[src/rtl/xs3_bcd_decoder_if.sv]
// Handshake bundle for the serial excess-3 to packed-BCD decoder.
// The master side is the digit source and word consumer; the slave side is the decoder.
interface xs3_bcd_decoder_if #(
    parameter int DIGITS = 4
);
    localparam int CW = $clog2(DIGITS + 1);

    logic                  in_valid;
    logic                  in_ready;
    logic [3:0]            in_code;
    logic                  in_last;
    logic                  out_valid;
    logic                  out_ready;
    logic [4*DIGITS-1:0]   out_bcd;
    logic [CW-1:0]         out_count;
    logic                  out_err;

    modport master (
        output in_valid, in_code, in_last, out_ready,
        input  in_ready, out_valid, out_bcd, out_count, out_err
    );

    modport slave (
        input  in_valid, in_code, in_last, out_ready,
        output in_ready, out_valid, out_bcd, out_count, out_err
    );
endinterface

[src/rtl/xs3_bcd_decoder.sv]
// Serial excess-3 to BCD decoder.
// Accepts one excess-3 digit per handshake, removes the bias of 3 and shifts the
// digit into a DIGITS-wide packed BCD word, first digit most significant.
// A word is emitted on in_last or when DIGITS digits have been collected.
// Any code outside 3..12 sets a sticky per-word error flag.
// Optional build macro XS3_DEC_DROP_INVALID_EN: invalid codes are dropped
// (not stored, not counted). Without it they are stored as nibble 4'hF.
module xs3_bcd_decoder #(
    parameter int DIGITS = 4
) (
    input  logic               clk,
    input  logic               rst_n,
    xs3_bcd_decoder_if.slave   bus
);
    localparam int CW = $clog2(DIGITS + 1);
    localparam int W  = 4 * DIGITS;

    typedef enum logic {
        ACCUM = 1'b0,
        FULL  = 1'b1
    } state_t;

    state_t          state, state_n;
    logic [W-1:0]    word, word_n;
    logic [CW-1:0]   count, count_n;
    logic            err, err_n;
    logic            valid_q;

    logic            code_ok;
    logic [3:0]      digit;
    logic [3:0]      nibble;
    logic            store;
    logic [W-1:0]    word_shift;
    logic [CW-1:0]   count_inc;

    // Valid excess-3 codes are 3..12; removing the bias is a 4-bit subtract.
    assign code_ok = (bus.in_code >= 4'd3) && (bus.in_code <= 4'd12);
    assign digit   = bus.in_code - 4'd3;

`ifdef XS3_DEC_DROP_INVALID_EN
    // Invalid codes still complete their handshake but leave the word untouched.
    assign store  = code_ok;
    assign nibble = digit;
`else
    // Invalid codes occupy a digit slot as the marker nibble F.
    assign store  = 1'b1;
    assign nibble = code_ok ? digit : 4'hF;
`endif

    // Shifting through a full-width zero-extended nibble keeps DIGITS=1 legal.
    assign word_shift = (word << 4) | W'(nibble);
    assign count_inc  = count + CW'(1);

    // The decoder only takes digits while no word is waiting on the output.
    assign bus.in_ready  = !valid_q;
    assign bus.out_valid = valid_q;
    assign bus.out_bcd   = word;
    assign bus.out_count = count;
    assign bus.out_err   = err;

    // Next-state logic: collect digits in ACCUM, hold the word in FULL until taken.
    always_comb begin
        state_n = state;
        word_n  = word;
        count_n = count;
        err_n   = err;
        case (state)
            ACCUM: begin
                if (bus.in_valid) begin
                    if (store) begin
                        word_n  = word_shift;
                        count_n = count_inc;
                    end
                    if (!code_ok) begin
                        err_n = 1'b1;
                    end
                    if (bus.in_last || (count_n == CW'(DIGITS))) begin
                        state_n = FULL;
                    end
                end
            end
            FULL: begin
                if (bus.out_ready) begin
                    state_n = ACCUM;
                    word_n  = '0;
                    count_n = '0;
                    err_n   = 1'b0;
                end
            end
            default: begin
                state_n = ACCUM;
                word_n  = '0;
                count_n = '0;
                err_n   = 1'b0;
            end
        endcase
    end

    // State, word and flag registers; reset discards any partial or held word.
    always_ff @(posedge clk or negedge rst_n) begin
        if (!rst_n) begin
            state   <= ACCUM;
            word    <= '0;
            count   <= '0;
            err     <= 1'b0;
            valid_q <= 1'b0;
        end else begin
            state   <= state_n;
            word    <= word_n;
            count   <= count_n;
            err     <= err_n;
            valid_q <= (state_n == FULL);
        end
    end
endmodule

[src/flat_wrapper.sv]
// flat-port wrapper written by rule: the top's interface ports become plain ports
module xs3_bcd_decoder_flat 
#(
    parameter int DIGITS = 4
)
  (clk, rst_n, bus_in_valid, bus_in_code, bus_in_last, bus_out_ready, bus_in_ready, bus_out_valid, bus_out_bcd, bus_out_count, bus_out_err);
  xs3_bcd_decoder_if #(.DIGITS(DIGITS)) bus_i ();
  input  logic clk;
  input  logic rst_n;
  input wire logic [$bits(bus_i.in_valid)-1:0] bus_in_valid;
  input wire logic [$bits(bus_i.in_code)-1:0] bus_in_code;
  input wire logic [$bits(bus_i.in_last)-1:0] bus_in_last;
  input wire logic [$bits(bus_i.out_ready)-1:0] bus_out_ready;
  output wire logic [$bits(bus_i.in_ready)-1:0] bus_in_ready;
  output wire logic [$bits(bus_i.out_valid)-1:0] bus_out_valid;
  output wire logic [$bits(bus_i.out_bcd)-1:0] bus_out_bcd;
  output wire logic [$bits(bus_i.out_count)-1:0] bus_out_count;
  output wire logic [$bits(bus_i.out_err)-1:0] bus_out_err;
  assign bus_i.in_valid = bus_in_valid;
  assign bus_i.in_code = bus_in_code;
  assign bus_i.in_last = bus_in_last;
  assign bus_i.out_ready = bus_out_ready;
  assign bus_in_ready = bus_i.in_ready;
  assign bus_out_valid = bus_i.out_valid;
  assign bus_out_bcd = bus_i.out_bcd;
  assign bus_out_count = bus_i.out_count;
  assign bus_out_err = bus_i.out_err;
  xs3_bcd_decoder #(.DIGITS(DIGITS)) u_core (.clk(clk), .rst_n(rst_n), .bus(bus_i));
endmodule
[config.mk]
export PLATFORM = ihp-sg13g2
export DESIGN_NAME = xs3_bcd_decoder_flat
export DESIGN_NICKNAME = d
export VERILOG_FILES = /design/src/rtl/xs3_bcd_decoder_if.sv /design/src/rtl/xs3_bcd_decoder.sv /design/src/flat_wrapper.sv
export SDC_FILE = /design/constraint.sdc
export NUM_CORES = 1
export LEC_CHECK = 0
export ABC_AREA = 1
export BUFFER_PORTS_ARGS = -buffer_cell sg13g2_buf_2
export CAP_MARGIN = 10
export CORE_MARGIN = 17
export CORE_UTILIZATION = 41
export CTS_CLUSTER_DIAMETER = 30
export DETAILED_ROUTE_END_ITERATION = 8
export GPL_ROUTABILITY_DRIVEN = 0
export PLACE_DENSITY = 0.67
export SETUP_SLACK_MARGIN = 0.1
export SYNTH_ARGS = -nofsm -noshare
export SYNTH_HDL_FRONTEND = slang
export SYNTH_SLANG_ARGS = --single-unit
[constraint.sdc]
create_clock -name clk -period 0.88 [get_ports clk]
set_input_delay 0 -clock clk [delete_from_list [all_inputs] [get_ports clk]]
set_output_delay 0 -clock clk [all_outputs]
set_load 0.02 [all_outputs]
* Yosys cells after proc, flatten, opt, wreduce, memory -nomap -nowiden *
Cells that the tools add are included.

word-level totals
  register bits = 21
  logic and storage cells = 36

cells by class
  bitwise operators = 2
  eq/ne operators = 4
  mux-type cells = 17
  order comparisons = 2
  reductions and logical operators = 5
  $add $sub $neg = 2

operator list
  operator                                                count
  2-to-1 mux 16 bit                                       2
  one-hot mux 16 bit (2 select lines)                     1
  OR 16 x 4 -> 16 bit                                     1
  2-to-1 mux 3 bit                                        4
  2-to-1 mux 1 bit                                        6
  inequality test 2 bit (second input constant)           3
  one-hot mux 3 bit (2 select lines)                      1
  >= comparator 4 x 2 -> 1 bit (second input constant)    1
  less-or-equal comparator 4 bit (second input constant)  1
  2-to-1 mux 4 bit                                        1
  one-hot mux 1 bit (2 select lines)                      2
  subtractor 4 x 2 -> 4 bit (second input constant)       1
  adder 3 x 1 -> 3 bit (second input constant)            1
  equality test 3 bit (second input constant)             1
  AND reduction 3 bit                                     1
  AND reduction 2 bit                                     1
  logical AND 1 bit                                       1
  zero test 1 bit                                         1
  logical OR 1 bit                                        1
  inverter 1 bit                                          1

* Longest topological paths before layout *
  depth in word-level cells = 8
  depth in mapped cells = 7

* Worst setup path after synthesis *
Ideal clock, no wire load.

  kind = register to register
  start = register u_core.state
  end = register u_core.count[1], in the netlist u_core.bus.out_count[1]
  path slack = 0.082 ns
  period minus slack after synthesis = 0.798 ns
  arrival time = 0.676 ns
  library setup time = 0.123 ns
  required time = 0.757 ns
  stages on the path, launching flop included = 8
  cell sequence = dfrbpq_1 -> inv_4 -> nand2_2 -> nand2_2 -> inv_4 -> nor2_2 -> nor2_2 -> nor2_2

on the way
  word-level cells in the longest chain between the ends = 3

ends and longest elaborated chain
  item                             RTL line                RTL
  from (decl)                      xs3_bcd_decoder.sv:23   state_t state, state_n;
  from (signal assigned)           xs3_bcd_decoder.sv:108  state <= state_n;
  inverter 1 bit                   n/a
  inequality test 2 bit (no line)  n/a
  AND reduction 2 bit (no line)    n/a
  to (signal assigned)             xs3_bcd_decoder.sv:110  count <= count_n;
  to (decl)                        xs3_bcd_decoder.sv:25   logic [CW-1:0] count, count_n;

Several ways; a longest one is shown, not always the timed one.
A chain may end at the register's enable or synchronous reset.

* Worst setup path in the final report *
  start = register u_core.state
  end = register u_core.word[0], in the netlist u_core.bus.out_bcd[0]

on the way
  word-level cells in the longest chain between the ends = 3

ends and longest elaborated chain
  item                             RTL line                RTL
  inverter 1 bit                   n/a
  inequality test 2 bit (no line)  n/a
  AND reduction 2 bit (no line)    n/a
  to (signal assigned)             xs3_bcd_decoder.sv:109  word <= word_n;
  to (decl)                        xs3_bcd_decoder.sv:24   logic [W-1:0] word, word_n;

Several ways; a longest one is shown, not always the timed one.

==> results.json <==
{
  "cts_made_buffers": 5,
  "synthesized_area_per_cell_um2": 16.0,
  "grt_pass1_wl_um": 4990,
  "num-fill-cells": 226,
  "synth_warnings": 1,
  "max-cap-violations": 0,
  "antenna-diode-count": 0,
  "cts_root_buffer": "sg13g2_buf_2",
  "route.detailed.wl_per_inst_um": 20.2,
  "floorplan.rows": 16,
  "syn_nets": 116,
  "tritoncts_num_sinks": 21,
  "seq_cells_post_synth": 21,
  "syn_to_final_growth_pct": 29.4,
  "timing.reg2reg.setup_slack_ns": 0.12,
  "max_slew_margin": 0.943,
  "report.final.setup_viol": 0,
  "post_detail_place_hpwl_um": 2430,
  "final_max_slew_viol_count": 0,
  "setup.worst_path.end_class": "flop",
  "nNetsFinal": 167,
  "p_leak_nw": 114,
  "powerDensity_nw_per_um2": 1650,
  "clk-insertion-delay-late_ns": 0.20,
  "cp_slowest_stage_delay_ns": 0.24,
  "postSynthCellCount": 107,
  "final_min_period_over_clock_period": 0.867,
  "grt_start_max_net_pins": 9,
  "worst_hold_path_type": "primary input to async pin",
  "run_status": "finished, final reports clean",
  "timing_worst_slew_pin_value_ns": 0.144,
  "achievable-frequency_ghz": 1.31,
  "h-tree-depth": 2,
  "slowest_stage": "sg13g2_dfrbpq_2",
  "critical_path_at_ns": 0.85,
  "cp_data_required_time_ns": 0.97,
  "crit_chain": "inv_4 > nand2_2 > nand2_2 > inv_4 > buf_1 > a21oi_2 > nand2_1",
  "vdd_ir_drop_max_v": 0.0174,
  "grt_remaining_overflow": 0,
  "buffer_ports.inserted": 30,
  "layout_min_cycle_time_ns": 0.763,
  "synth.yosys.seq_area_share": 0.603,
  "clk_transition_reported_paths_ns": 0.07,
  "initial_antenna_violation_count": 0,
  "route.antenna.remaining_nets": 0,
  "grt_use_total": 0.0490,
  "die_height_um": 98.5,
  "post_route_cells_drive_above_1_share": 0.365,
  "postLayoutSetupSlackWorst_ns": 0.117,
  "count_of_endpoints_failing_hold_in_the_final_timing_report": 0,
  "rsz0062_at_grt": "true",
  "design.core.area_um2": 3860,
  "drt_drc_violations_left": 0,
  "drt_first_iter_violations": 45,
  "floorplan.tapcells": 0,
  "initial_core_util": 0.442,
  "most-common-layout-cells": "39 x sg13g2_buf_2, 31 x sg13g2_nand2_1, 20 x sg13g2_dfrbpq_1",
  "die_w_um": 98.5,
  "detail_route.wirelength_um": 3220,
  "crit_fanout": 7,
  "layout.cells.most_common": "sg13g2_buf_2",
  "vias_per_cell": 4.88,
  "tritoncts": "built",
  "synthesis.area_um2": 1710,
  "number_of_max_fanout_violations_in_the_final_report": 0,
  "critical_path.startpoint_type": "flop",
  "floorplan.die_area_um2": 9710,
  "clock_skew_ns": 0.00542,
  "totalNegativeSetupSlack_ns": 0,
  "path_class": "flop to flop",
  "place_worst_setup_slack_ns": 0.100,
  "detailroute.via_count": 776,
  "synth.distinct_cells": 16,
  "boundaryPins": 31,
  "clock_buffer_depth": 2,
  "drt-pass1-iter-count": 4,
  "grt_pass1_vias": 877
}
cell families after synthesis:
| family | after synthesis | share of synthesized area |
|---|---|---|
| AO/OA/AOI/OAI | 17 | 0.0914 |
| buffers and inverters | 19 | 0.0744 |
| flip-flops | 21 | 0.603 |
| AND/OR/NAND/NOR | 50 | 0.232 |
sequential cells by signal, summed over array words and instances, names as in the netlist:
register / flops
u_core.bus.out_count: 3
u_core.bus.out_err: 1
u_core.state: 1
u_core.bus.out_bcd: 16
critical path: cells and delay by family, from the launching register on:
family / cells / cell delay (ns)
AO/OA/AOI/OAI: 1 / 0.06
buffers and inverters: 3 / 0.19
flip-flops: 1 / 0.24
AND/OR/NAND/NOR: 3 / 0.17
power breakdown:
group	internal, W	switching (W)	total, W
combinational	0.000513	0.000732	0.00125
clock	0.000124	0.000212	0.000336
sequential	0.00189	0.000183	0.00207
total	0.00253	0.00113	0.00365
area by class of cell:
type                            instances  area [µm²]  area share
Multi-Input combinational cell         67         593       0.268
Clock inverter                          3        16.3     0.00739
Inverter                               17         103      0.0468
Timing Repair Buffer                   46         421       0.190
Clock buffer                            5        45.4      0.0205
Sequential cell                        21        1030       0.466
what timing repair did:
action,4_1_cts,5_1_grt
resized for setup,3,9
hold buffers,1,0
pin swaps,1,2
hold endpoints to repair,1,0
setup endpoints to repair,10,13
setup buffers,4,5
per-stage QoR:
stage	instance area [µm²]	power, W	util	hold WS (ns)	std cells
finish	2210	0.00365	0.572	0.0475	159
global route	2210	0.00387	0.572	0.0334	159
CTS	2120	0.00359	0.549	0.0235	154
detailed placement	2010	0.00323	0.520	0.209	141
global placement	2010	0.00321	0.520	0.203	141
floorplan	1710	0.00273	-	0.0970	107
metal layers:
layer	vias to the layer above	wire length, µm	GRT usage
Metal5	-	0	0
Metal1	447	-	-
Metal2	324	1780	0.119
Metal4	0	21	0
Metal3	5	1420	0.0812
Yosys cell counts, drive strengths merged:
cell | n | area share
o21ai | 14 | 0.074
inv | 17 | 0.061
nand2 | 37 | 0.16
dfrbpq | 21 | 0.60
buf | 2 | 0.014
or2 | 1 | 0.0053
nor2b | 1 | 0.0053
nor2 | 7 | 0.036
nand3 | 2 | 0.011
nor3 | 2 | 0.011
a21oi | 2 | 0.011
a22oi | 1 | 0.0064
worst paths after layout:
check,cells past startpoint,startpoint,end
min reg2reg,2,u_core.bus.out_bcd[13],u_core.bus.out_bcd[13]
min in group clk,4,bus_in_code[0],u_core.bus.out_bcd[0]
max in group asynchronous,2,rst_n,u_core.bus.out_bcd[12]
min,1,rst_n,u_core.state
max,7,u_core.state,u_core.bus.out_bcd[0]
max reg2reg,7,u_core.state,u_core.bus.out_bcd[0]
Note: power is estimated with default switching activity, not from simulation.
